--- src/rtl/pic_isa_pkg.sv ---
// pic_isa_pkg: PIC16C5x mnemonic codes, opcode base words and encoder state type.
package pic_isa_pkg;
  typedef enum logic [5:0] {
    M_ADDWF, M_ANDWF, M_CLRF, M_CLRW, M_COMF, M_DECF, M_DECFSZ, M_INCF, M_INCFSZ,
    M_IORWF, M_MOVF, M_MOVWF, M_NOP, M_RLF, M_RRF, M_SUBWF, M_SWAPF, M_XORWF,
    M_BCF, M_BSF, M_BTFSC, M_BTFSS,
    M_ANDLW, M_CALL, M_CLRWDT, M_GOTO, M_IORLW, M_MOVLW, M_OPTION, M_RETLW,
    M_SLEEP, M_TRIS, M_XORLW
  } mnem_t;
  localparam logic [5:0] MNEM_COUNT = 6'd33;
  // Opcode bits with every operand field zero, indexed by mnem_t.
  localparam logic [11:0] OP_BASE [0:32] = '{
    12'h1C0, 12'h140, 12'h060, 12'h040, 12'h240, 12'h0C0, 12'h2C0, 12'h280, 12'h3C0,
    12'h100, 12'h200, 12'h020, 12'h000, 12'h340, 12'h300, 12'h080, 12'h380, 12'h180,
    12'h400, 12'h500, 12'h600, 12'h700,
    12'hE00, 12'h900, 12'h004, 12'hA00, 12'hD00, 12'hC00, 12'h002, 12'h800,
    12'h003, 12'h000, 12'hF00
  };
  typedef enum logic [1:0] {S_IDLE, S_LOAD, S_DRAIN, S_FULL} enc_state_t;
endpackage

--- src/rtl/ins_encode_core.sv ---
// ins_encode_core: combinational mnemonic + operands -> 12-bit PIC16C5x word and illegal flag.
module ins_encode_core
  import pic_isa_pkg::*;
(
  input  logic [5:0]  mnem,
  input  logic [4:0]  f,
  input  logic        d,
  input  logic [2:0]  b,
  input  logic [8:0]  k,
  output logic [11:0] word,
  output logic        illegal
);
  logic [11:0] base;
  assign base = (mnem < MNEM_COUNT) ? OP_BASE[mnem] : 12'h000;
  always_comb begin
    word = base;
    illegal = 1'b0;
    case (mnem)
      M_ADDWF, M_ANDWF, M_COMF, M_DECF, M_DECFSZ, M_INCF, M_INCFSZ, M_IORWF,
      M_MOVF, M_RLF, M_RRF, M_SUBWF, M_SWAPF, M_XORWF: word = base | {6'b0, d, f};
      M_CLRF, M_MOVWF: word = base | {7'b0, f};
      M_BCF, M_BSF, M_BTFSC, M_BTFSS: word = base | {4'b0, b, f};
      M_ANDLW, M_CALL, M_IORLW, M_MOVLW, M_RETLW, M_XORLW: begin
        word = base | {4'b0, k[7:0]};
        illegal = k[8];
      end
      M_GOTO: word = base | {3'b0, k};
      M_TRIS: begin
        word = {9'b0, f[2:0]};
        illegal = (f < 5'd5) || (f > 5'd7);
      end
      M_NOP, M_CLRW, M_OPTION, M_SLEEP, M_CLRWDT: word = base;
      default: illegal = 1'b1;
    endcase
  end
endmodule

--- src/rtl/ins_encode.sv ---
// ins_encode: streams encoded instructions into program memory; checksum output when
// INS_ENCODE_CHECKSUM_EN is defined.
module ins_encode
  import pic_isa_pkg::*;
#(
  parameter int ADDR_W   = 9,
  parameter bit ERR_DROP = 1'b1
) (
  input  logic              clock,
  input  logic              reset,
  input  logic              start,
  input  logic [ADDR_W-1:0] org_addr,
  input  logic              finish,
  input  logic              in_valid,
  output logic              in_ready,
  input  logic [5:0]        in_mnem,
  input  logic [4:0]        in_f,
  input  logic              in_d,
  input  logic [2:0]        in_bit,
  input  logic [8:0]        in_k,
  output logic              pm_we,
  input  logic              pm_ready,
  output logic [ADDR_W-1:0] pm_addr,
  output logic [11:0]       pm_wdata,
`ifdef INS_ENCODE_CHECKSUM_EN
  output logic [11:0]       checksum,
`endif
  output logic              busy,
  output logic              full,
  output logic              err
);
  enc_state_t state, state_n;
  logic [ADDR_W-1:0] cnt;
  logic top_q, accept, done, keep, illegal;
  logic [11:0] word;
  ins_encode_core u_core (
    .mnem(in_mnem), .f(in_f), .d(in_d), .b(in_bit), .k(in_k), .word(word), .illegal(illegal)
  );
  // top_q blocks beats once the last address holds a word, so the counter never wraps.
  assign in_ready = (state == S_LOAD) && !top_q && (!pm_we || pm_ready);
  assign accept = in_valid && in_ready;
  assign done = pm_we && pm_ready;
  assign keep = !illegal || !ERR_DROP;
  assign busy = state != S_IDLE;
  assign full = state == S_FULL;
  always_comb begin
    state_n = state;
    case (state)
      S_IDLE:  state_n = start ? S_LOAD : S_IDLE;
      S_LOAD:  state_n = finish ? S_DRAIN : (done && pm_addr == '1) ? S_FULL : S_LOAD;
      S_DRAIN: state_n = pm_we ? S_DRAIN : S_IDLE;
      S_FULL:  state_n = finish ? S_DRAIN : S_FULL;
      default: state_n = S_IDLE;
    endcase
  end
  always_ff @(posedge clock or posedge reset) begin
    if (reset) begin
      state <= S_IDLE;
      cnt <= '0;
      top_q <= 1'b0;
      pm_we <= 1'b0;
      pm_addr <= '0;
      pm_wdata <= '0;
      err <= 1'b0;
    end else begin
      state <= state_n;
      err <= accept && illegal;
      if (state == S_IDLE && start) begin
        cnt <= org_addr;
        top_q <= 1'b0;
      end
      if (accept && keep) begin
        pm_we <= 1'b1;
        pm_addr <= cnt;
        pm_wdata <= illegal ? 12'h000 : word;
        if (cnt == '1) top_q <= 1'b1;
        else cnt <= cnt + ADDR_W'(1);
      end else if (done) begin
        pm_we <= 1'b0;
      end
    end
  end
`ifdef INS_ENCODE_CHECKSUM_EN
  always_ff @(posedge clock or posedge reset) begin
    if (reset) checksum <= '0;
    else if (state == S_IDLE && start) checksum <= '0;
    else if (done) checksum <= checksum + pm_wdata;
  end
`endif
endmodule

--- config.mk ---
export PLATFORM = ihp-sg13g2
export DESIGN_NAME = ins_encode
export DESIGN_NICKNAME = d
export VERILOG_FILES = /design/src/rtl/pic_isa_pkg.sv /design/src/rtl/ins_encode_core.sv /design/src/rtl/ins_encode.sv
export SDC_FILE = /design/constraint.sdc
export NUM_CORES = 1
export LEC_CHECK = 0
export BUFFER_PORTS_ARGS = -buffer_cell sg13g2_buf_4
export CORE_UTILIZATION = 25
export DETAILED_ROUTE_END_ITERATION = 8
export GPL_TIMING_DRIVEN = 0
export HOLD_SLACK_MARGIN = 0.02
export PLACE_DENSITY = 0.44
export SYNTH_ARGS = -nofsm -noshare
export SYNTH_HDL_FRONTEND = slang
export SYNTH_SLANG_ARGS = --single-unit
--- constraint.sdc ---
create_clock -name clock -period 1.45 [get_ports clock]
set_clock_uncertainty 0.2 [all_clocks]
set_input_delay 0.2175 -clock clock [delete_from_list [all_inputs] [get_ports clock]]
set_output_delay 0.2175 -clock clock [all_outputs]
set_load 0.02 [all_outputs]
==> impl_metrics.py, run 1 <==
metrics = {
    "setup_path": {
        "startpoint_type": "register",
        "r2r_end": "pm_addr[4]",
        "path_cells": "nor2b_2 > nor4_2 > and2_1 > buf_8 > buf_16 > nand2_2 > buf_8 > buf_16 > buf_16 > buf_8 > o21ai_1",
        "end_kind": "register",
        "critPathMaxStageDelay_ps": 190,
        "criticalPathCategory": "reg -> reg",
        "crit_family": "simple AND/OR/NAND/NOR gates",
        "rr_worst_depth": 11,
        "rr_startpoint": "pm_we",
        "cp_slowest_cell": "dfrbpq_2",
        "regToRegSetupSlack_ps": -70,
        "critPathMaxFanout": 4,
        "critPathBufInv": 6,
        "cp.arrival_ps": 1420,
        "crit_required_ps": 1340,
    },
    "clock_network": {
        "clockBufferDepth": 2,
        "cts_root_buf": "buf_4",
        "tritoncts": "built",
        "cts_inserted_buffers": 9,
        "clk_latency_ps": 230,
        "htree_levels": 3,
        "cts.sinks": 35,
        "clkTransAtPathRegs_ps": 40,
    },
    "place": {
        "place_congestion": 0.480,
        "place_ws_ps": -1100,
        "port-buffer-count": 61,
        "dpl.hpwl_um": 8710,
    },
    "layout": {
        "num_antenna_cells": 0,
        "layout_common_cells": "72 x buf_4, 51 x buf_1, 36 x o21ai_1, 29 x dfrbpq_1, 23 x inv_1",
        "area_growth_pct": 51.6,
        "layout-drive-gt1-share_pct": 29.5,
        "layout_commonest_cell": "buf_4",
        "fin_nets": 446,
        "num-fill-cells": 1021,
    },
    "pwr": {
        "pwr-share-clk_pct": 11.8,
        "p_seq_share_pct": 50.4,
        "p_int_mw": 2.98,
        "power.leakage_nw": 647,
        "vdd_drop_max_mv": 8.42,
        "power.switching_mw": 1.19,
        "power_density_mw_per_mm2": 686,
        "fin_total_pwr_mw": 4.17,
        "swShare_pct": 28.6,
        "combPwrFrac_pct": 37.8,
    },
    "drt": {
        "wire_per_inst_um": 28.5,
        "drtIter0Drc": 145,
        "wl_metal2_um": 6290,
        "final_antenna_net_count": 0,
        "wl_um": 11700,
        "num_vias": 2496,
        "top_layer": "Metal4",
        "drt_pass1_iterations": 4,
        "drcViolationCount": 0,
        "metal4_length_um": 385,
        "via_per_inst": 6.09,
        "wl_metal3_um": 4990,
    },
    "logic_synthesis": {
        "netlist_top_cells_area": "dfrbpq_1 43%, o21ai_1 8.1%, mux2_1 4.1%",
        "ys_types": 31,
        "avgSynthCellArea_um2": 14.9,
        "yosysSeqAreaShare_pct": 42.7,
        "ys.warnings.count": 1,
        "yosys.area.top_type": "dfrbpq_1",
        "synth-seq-cells": 35,
        "syn_inst": 269,
        "synth_top_cell_area_share_pct": 42.7,
        "syn-num-nets": 308,
        "post_synth_instance_area_mm2": 0.00402,
    },
    "outcome": {
        "violations": "negative setup slack",
        "status": "finished, violations left",
    },
    "sta": {
        "setup_viol": 24,
        "post-route-min-period_ps": 1520,
        "timing.final.crit_share_pct": 105,
        "hold_violations": 0,
        "setup_ws_ps": -72.6,
        "fmax_ghz": 0.657,
        "whs_ps": 29.0,
        "slew_headroom_pct": 89.7,
        "rsz0062_at_grt": "true",
        "final_max_slew_viol_count": 0,
        "setup_tns_ps": -1020,
        "worstMarginPinSlew_ps": 257,
        "drv_fanout": 0,
    },
    "grt": {
        "antenna_found_initial": 0,
        "grt_pass1_wl_um": 17900,
        "grt_pass1_vias": 2590,
        "grt_use_total_pct": 6.13,
        "grt-ovfl-total": 0,
        "grt_max_degree": 9,
    },
    "floorplan": {
        "core_mm2": 0.0157,
        "chipWidth_um": 162,
        "tap_cells": 0,
        "ios": 65,
        "initial_core_util_pct": 25.5,
        "die_y_um": 162,
        "fp-row-count": 33,
        "die_area_mm2": 0.0262,
    },
    "min_path": {
        "worst_hold_path_type": "in -> reg",
        "min_delay_path_depth": 3,
        "worstHoldStart": "org_addr[0]",
        "hold_end": "cnt[0]",
    },
    "run": {
        "cap_violations": 0,
    },
}
-- worst max-delay path by stage --
stage	slack (ps)	from	cells after the start	end
floorplan	-20	pm_we	8	cnt[7]
global placement	-270	in_mnem[5]	9	pm_wdata[0]
detailed placement	-1100	in_mnem[5]	13	pm_addr[5]
CTS	-90	in_mnem[1]	13	pm_addr[5]
global route	-150	pm_we	11	pm_addr[4]
finish	-70	pm_we	11	pm_addr[4]
-- through the flow --
step | instances | util (%) | instance area (um2)
final | 410 | 38.7 | 6090
after global routing | 410 | 38.7 | 6090
after CTS | 400 | 37.8 | 5950
after detailed placement | 353 | 32.4 | 5100
after global placement | 330 | 31.3 | 4930
after floorplan | 269 | - | 4050
-- cell type report --
cell class | count | area, um2 | area share, %
buffer | 18 | 348 | 5.72
clock buffer | 9 | 131 | 2.15
timing repair buffer | 127 | 1710 | 28.1
clock inverter | 5 | 27.2 | 0.447
multi-input combinational | 198 | 2050 | 33.6
inverter | 18 | 98.0 | 1.61
sequential | 35 | 1730 | 28.3
-- cells in the mapped netlist --
master	count
a21o_1	6
a21oi_1	17
a221oi_1	10
a22oi_1	9
and2_1	13
and3_1	1
and4_1	1
buf_1	9
buf_2	3
buf_4	2
buf_8	4
dfrbpq_1	35
inv_1	18
mux2_1	9
nand2_1	22
nand2_2	1
nand2b_1	4
nand3_1	17
nand3b_1	2
nand4_1	3
nor2_1	15
nor2_2	1
nor2b_1	7
nor2b_2	1
nor3_1	7
nor4_1	4
o21ai_1	36
or2_1	3
or3_1	1
xnor2_1	5
xor2_1	3
-- sequential cells by signal (all words and copies together) (netlist names) --
name and flops:
pm_addr 9, top_q 1, pm_we 1, pm_wdata 12, state 2, err 1
cnt 9
-- logic make-up after synthesis --
kind of cell,share of synthesized area (%)
AOI/OAI and AO/OA,19.9
xor gates and xnor gates,2.89
buffers and inverters,7.82
DFF,42.7
muxes,4.07
and+or+nand+nor,22.6
-- worst register-to-register path, stage delays in order, from the launching register on --
cell and delay (ps):
dfrbpq_2 190, nor2b_2 90, nor4_2 160, and2_1 140, buf_8 90, buf_16 60, nand2_2 70, buf_8 100
buf_16 70, buf_16 70, buf_8 70, o21ai_1 90
-- what timing repair did --
action	4_1_cts	5_1_grt
hold endpoints to repair	4	0
hold buffers	4	0
setup endpoints to repair	32	32
pin swaps	18	15
setup buffers	29	13
resized for setup	48	17
-- power by group through the flow --
stage / combinational [mW] / clock, mW / sequential (mW)
global placement: 1.29 / 0 / 2.12
detailed placement: 1.33 / 0 / 2.11
global route: 1.71 / 0.552 / 2.15
CTS: 1.53 / 0.503 / 2.11
finish: 1.58 / 0.491 / 2.11
floorplan: 0.588 / 0 / 2.19
-- per-layer routing --
layer   vias up  track usage (%)
Metal1     1259                -
Metal2     1155             15.9
Metal3       82             9.28
Metal4        0           0.0868
Metal5        -                0
(Power assumes the default switching activity.)
==> run 2: changes to the inputs <==
Settings changed: CORE_UTILIZATION 25 to 49, PLACE_DENSITY 0.44 to 0.77.
==> run 2 against run 1 <==
The flow still finishes with violations (negative setup slack); critical path depth is the same; maximum frequency increased by 1.1%; first-iteration DRC count rose by 130%; count of clock-buffer cells in the layout unchanged; wire length grew 4.3%; clock power decreased by 4.1%; worst setup slack improved by 16 ps; total power is 0.50% higher; die area fell by 40%; utilization increased by 41 points; critical path type is now in -> reg.
==> impl_metrics.py, run 2 (synthesized netlist as in run 1, its figures left out) <==
metrics = {
    "outcome": {
        "status": "finished, violations left",
        "violations": "negative setup slack",
    },
    "floorplan": {
        "tap_cells": 0,
        "chipWidth_um": 126,
        "core_mm2": 0.00785,
        "die_y_um": 126,
        "ios": 65,
        "fp-row-count": 23,
        "die_area_mm2": 0.0158,
        "initial_core_util_pct": 51.2,
    },
    "clock_network": {
        "tritoncts": "built",
        "cts_inserted_buffers": 9,
        "clockBufferDepth": 2,
        "cts_root_buf": "buf_4",
        "clk_latency_ps": 220,
        "cts.sinks": 35,
        "clkTransAtPathRegs_ps": 40,
        "htree_levels": 3,
    },
    "run": {
        "cap_violations": 0,
    },
    "pwr": {
        "vdd_drop_max_mv": 4.79,
        "fin_total_pwr_mw": 4.20,
        "power_density_mw_per_mm2": 673,
        "power.leakage_nw": 164,
    },
    "setup_path": {
        "startpoint_type": "input pin",
        "criticalPathCategory": "in -> reg",
        "path_cells": "buf_16 > buf_16 > and2_1 > and4_1 > a221oi_1 > buf_4 > nand2_2 > buf_8 > buf_1 > o21ai_1 > a21oi_1",
        "crit_required_ps": 1340,
        "critPathMaxFanout": 6,
        "cp.arrival_ps": 1400,
        "end_kind": "register",
        "cp_slowest_cell": "a221oi_1",
        "cpMostUsedCell": "buf_16",
        "critPathMaxStageDelay_ps": 200,
    },
    "drt": {
        "drt_pass1_iterations": 5,
        "drtIter0Drc": 330,
        "drcViolationCount": 0,
        "final_antenna_net_count": 0,
        "wire_per_inst_um": 28.8,
        "via_per_inst": 6.54,
        "wl_um": 12200,
        "num_vias": 2768,
    },
    "sta": {
        "rsz0062_at_grt": "true",
        "setup_viol": 18,
        "setup_tns_ps": -367,
        "slew_headroom_pct": 90.2,
        "setup_ws_ps": -56.7,
        "hold_violations": 0,
        "timing.final.crit_share_pct": 104,
        "post-route-min-period_ps": 1510,
        "drv_fanout": 0,
        "fmax_ghz": 0.664,
        "worstMarginPinSlew_ps": 247,
        "final_max_slew_viol_count": 0,
    },
    "grt": {
        "grt_max_degree": 9,
        "grt_use_total_pct": 10.2,
        "grt_pass1_vias": 2658,
        "grt-ovfl-total": 0,
        "antenna_found_initial": 0,
        "grt_pass1_wl_um": 17700,
    },
    "place": {
        "place_ws_ps": -979,
        "dpl.hpwl_um": 7930,
        "port-buffer-count": 61,
        "place_congestion": 0.488,
    },
    "layout": {
        "largest_reg_flops": 12,
        "layout_commonest_cell": "buf_4",
        "num_antenna_cells": 0,
        "reg.largest.list": "pm_wdata: 12 flops, cnt: 9 flops, pm_addr: 9 flops",
        "largest-register": "pm_wdata",
        "layout_common_cells": "75 x buf_4, 58 x buf_1, 36 x o21ai_1, 29 x dfrbpq_1, 23 x inv_1",
        "area_growth_pct": 55.3,
        "fin_nets": 459,
        "fin_util_pct": 79.5,
        "num-fill-cells": 304,
        "layout-drive-gt1-share_pct": 29.3,
    },
    "min_path": {
        "worst_hold_path_type": "in -> reg",
    },
}
[run 2: cell count changes in the layout (fill, tap and decap cells not counted), sizes merged]
cell / delta
buf: +7
dlygate4sd3: +6
[run 2: path summary, 6_finish.rpt]
| check | startpoint | slack (ps) | cells after the start | endpoint |
|---|---|---|---|---|
| worst max-delay path | in_mnem[1] | -60 | 11 | cnt[0] |
| worst min-delay path | in_mnem[5] | 40 | 3 | pm_wdata[10] |
| worst max register to register | pm_we | -40 | 9 | cnt[0] |
| worst min register to register | pm_wdata[6] | 90 | 2 | pm_wdata[6] |
| max in group asynchronous | reset | 370 | 5 | pm_addr[0] |
| min in group asynchronous | reset | 130 | 3 | cnt[8] |
[run 2: per-layer routing]
layer / up-vias / wire [um] / share of wire, % / track usage, %
Metal1: 1280 / - / - / -
Metal3: 201 / 4700 / 39 / 14.0
Metal2: 1281 / 6120 / 50 / 27.3
Metal4: 6 / 1330 / 11 / 1.24
Metal5: - / 14 / 0.12 / 0
[run 2: power by group]
group          switching, mW  total, mW  internal [mW]
Clock                  0.234      0.471          0.238
Sequential             0.229       2.11           1.88
Combinational          0.756       1.61          0.857
[run 2: per-stage QoR]
stage / hold WS [ps] / instance area [um2] / std cells
floorplan: 71.2 / 4050 / 269
global placement: 74.6 / 4930 / 330
detailed placement: 82.9 / 5100 / 353
CTS: 20.5 / 6060 / 415
global route: 27.4 / 6230 / 423
finish: 36.8 / 6230 / 423
[run 2: final cells by class]
| cell class | count | area, um2 | area share (%) |
|---|---|---|---|
| clock buffers | 9 | 131 | 2.10 |
| plain buffers | 17 | 325 | 5.21 |
| repair buffers | 141 | 1860 | 29.9 |
| flip-flops and latches | 35 | 1730 | 27.7 |
| multi-input cells | 198 | 2060 | 33.1 |
| clock inverters | 5 | 27.2 | 0.437 |
| inverters | 18 | 98.0 | 1.57 |
[run 2: critical path: cells and delay by family]
| family | cells | cell delay [ps] |
|---|---|---|
| buffers and inverters | 5 | 500 |
| AO/OA/AOI/OAI | 3 | 430 |
| AND/OR/NAND/NOR | 3 | 260 |
[run 2: what timing repair did]
item	in CTS	in global routing
endpoints found under the setup margin	32	32
endpoints found under the hold margin	6	2
hold buffers	8	2
resized for setup	42	29
pin swaps	15	26
setup buffers	42	13
==> run 3: changes to the inputs <==
Settings changed: BUFFER_PORTS_ARGS -buffer_cell sg13g2_buf_4 to default, CORE_UTILIZATION 49 to 57, DONT_BUFFER_PORTS from default to 1.
==> run 3 against run 2 <==
The run still ends with negative setup slack unresolved; wire length shrank 7.2%; clock power grew 11%; sequential power grew 9.5%; critical path depth shrank 4; count of clock-buffer cells in the layout grew 2; sequential cell count is the same; combinational power shrank 37%; sequential share of layout area grew 5.1 points; register-to-register slack lost 250 ps; first-iteration DRC count shrank 38%.
==> impl_metrics.py, run 3 (synthesized netlist as in run 1, its figures left out) <==
metrics = {
    "layout": {
        "area_growth_pct": 30.7,
        "largest_reg_flops": 12,
        "layout-drive-gt1-share_pct": 13.6,
        "num_antenna_cells": 0,
        "largest-register": "pm_wdata",
        "multiInputGateArea_mm2": 0.00203,
        "layout_commonest_cell": "o21ai_1",
        "reg.largest.list": "pm_wdata: 12 flops, cnt: 9 flops, pm_addr: 9 flops",
        "num-fill-cells": 239,
        "layout_common_cells": "36 x o21ai_1, 34 x buf_1, 33 x dfrbpq_1, 25 x dlygate4sd3_1, 23 x inv_1",
        "fin_nets": 380,
        "seq_area_mm2": 0.00172,
    },
    "pwr": {
        "p_int_mw": 2.65,
        "vdd_drop_max_mv": 3.10,
        "pwr-share-clk_pct": 13.6,
        "fin_total_pwr_mw": 3.85,
        "power_density_mw_per_mm2": 734,
        "power.switching_mw": 1.20,
        "p_seq_share_pct": 60.0,
        "swShare_pct": 31.1,
        "combPwrFrac_pct": 26.4,
        "power.leakage_nw": 136,
    },
    "setup_path": {
        "path_cells": "nor2b_2 > nor4_2 > and2_2 > buf_4 > a21o_1 > o21ai_1 > a221oi_1",
        "crit_required_ps": 1300,
        "critPathMaxStageDelay_ps": 240,
        "critPathBufInv": 1,
        "crit_family": "simple AND/OR/NAND/NOR gates",
        "critPathMaxFanout": 8,
        "startpoint_type": "register",
        "end_kind": "register",
        "cp.arrival_ps": 1590,
        "cp_slowest_cell": "nor4_2",
        "criticalPathCategory": "reg -> reg",
    },
    "drt": {
        "drcViolationCount": 0,
        "drt_pass1_iterations": 4,
        "wl_um": 11300,
        "wire_per_inst_um": 32.6,
        "final_antenna_net_count": 0,
        "via_per_inst": 6.89,
        "num_vias": 2384,
        "drtIter0Drc": 204,
    },
    "sta": {
        "worstMarginPinSlew_ps": 437,
        "rsz0062_at_grt": "true",
        "setup_tns_ps": -5420,
        "timing.final.crit_share_pct": 120,
        "slew_headroom_pct": 82.6,
        "setup_viol": 32,
        "hold_violations": 0,
        "fmax_ghz": 0.575,
        "setup_ws_ps": -288,
        "drv_fanout": 0,
        "final_max_slew_viol_count": 0,
        "post-route-min-period_ps": 1740,
    },
    "clock_network": {
        "cts.sinks": 35,
        "cts_root_buf": "buf_4",
        "htree_levels": 3,
        "clk_latency_ps": 220,
        "clkTransAtPathRegs_ps": 50,
        "tritoncts": "built",
        "cts_inserted_buffers": 9,
        "clockBufferDepth": 2,
    },
    "grt": {
        "antenna_found_initial": 0,
        "grt_use_total_pct": 9.54,
        "grt-ovfl-total": 0,
        "grt_max_degree": 9,
        "grt_pass1_vias": 2294,
        "grt_pass1_wl_um": 15200,
    },
    "floorplan": {
        "die_y_um": 119,
        "chipWidth_um": 119,
        "ios": 65,
        "fp-row-count": 21,
        "initial_core_util_pct": 60.6,
        "core_mm2": 0.00663,
        "die_area_mm2": 0.0141,
        "tap_cells": 0,
    },
    "place": {
        "place_ws_ps": -689,
        "dpl.hpwl_um": 7100,
        "port-buffer-count": 0,
        "place_congestion": 0.490,
    },
    "outcome": {
        "violations": "negative setup slack",
        "status": "finished, violations left",
    },
    "run": {
        "cap_violations": 0,
    },
    "min_path": {
        "worst_hold_path_type": "in -> reg",
    },
}
[run 3: cell count changes in the layout (fill, tap and decap cells not counted), sizes merged]
cell,delta
buf,-92
dlygate4sd3,+15
[run 3: layout make-up]
cell class                      instances  area share, %
Clock buffer                           11           2.77
Timing Repair Buffer                   62           17.8
Clock inverter                          5          0.519
Inverter                               18           1.87
Sequential cell                        35           32.7
Multi-Input combinational cell        198           38.7
Buffer                                 17           5.64
[run 3: metrics by stage]
step	cell area, um2	std cells	util (%)	hold slack [ps]
2_1_floorplan	4050	269	-	71.2
3_3_place_gp	4050	269	61.0	84.2
3_5_place_dp	4210	292	63.5	93.5
4_1_cts	4970	341	74.9	33.9
5_1_grt	5250	346	79.1	55.4
6_report	5250	346	79.1	53.2
[run 3: tightest hold or removal path, stage by stage]
cell and delay, ps:
nand3_1 50, o21ai_1 50, a21oi_1 70, a22oi_1 50
[run 3: timing repair]
action / CTS / global route
pin swaps: 16 / 6
setup buffers: 10 / 6
setup endpoints to repair: 32 / 32
hold buffers: 25 / 0
resized for setup: 21 / 24
hold endpoints to repair: 20 / 0
[run 3: power by group through the flow]
stage	Sequential [mW]	Combinational, mW	Clock (mW)
after floorplan	2.19	0.588	0
after global placement	2.29	0.679	0
after detailed placement	2.30	0.734	0
after CTS	2.29	0.843	0.502
after global routing	2.35	1.09	0.559
final	2.31	1.02	0.522
[run 3: metal layers]
| layer | wire length, um | track usage [%] | part of all wire (%) |
|---|---|---|---|
| Metal2 | 5410 | 23.0 | 48 |
| Metal5 | 0 | 0 | 0 |
| Metal3 | 4920 | 15.5 | 44 |
| Metal4 | 965 | 0.638 | 8.5 |
[run 3: worst paths after layout]
path	from	endpoint	slack, ps	cells past startpoint
min in group asynchronous	reset	pm_wdata[5]	60	2
min	in_d	pm_wdata[5]	50	4
min reg2reg	top_q	top_q	130	2
max reg2reg	pm_we	cnt[7]	-290	7
max in group asynchronous	reset	top_q	480	4
max	pm_we	cnt[7]	-290	7
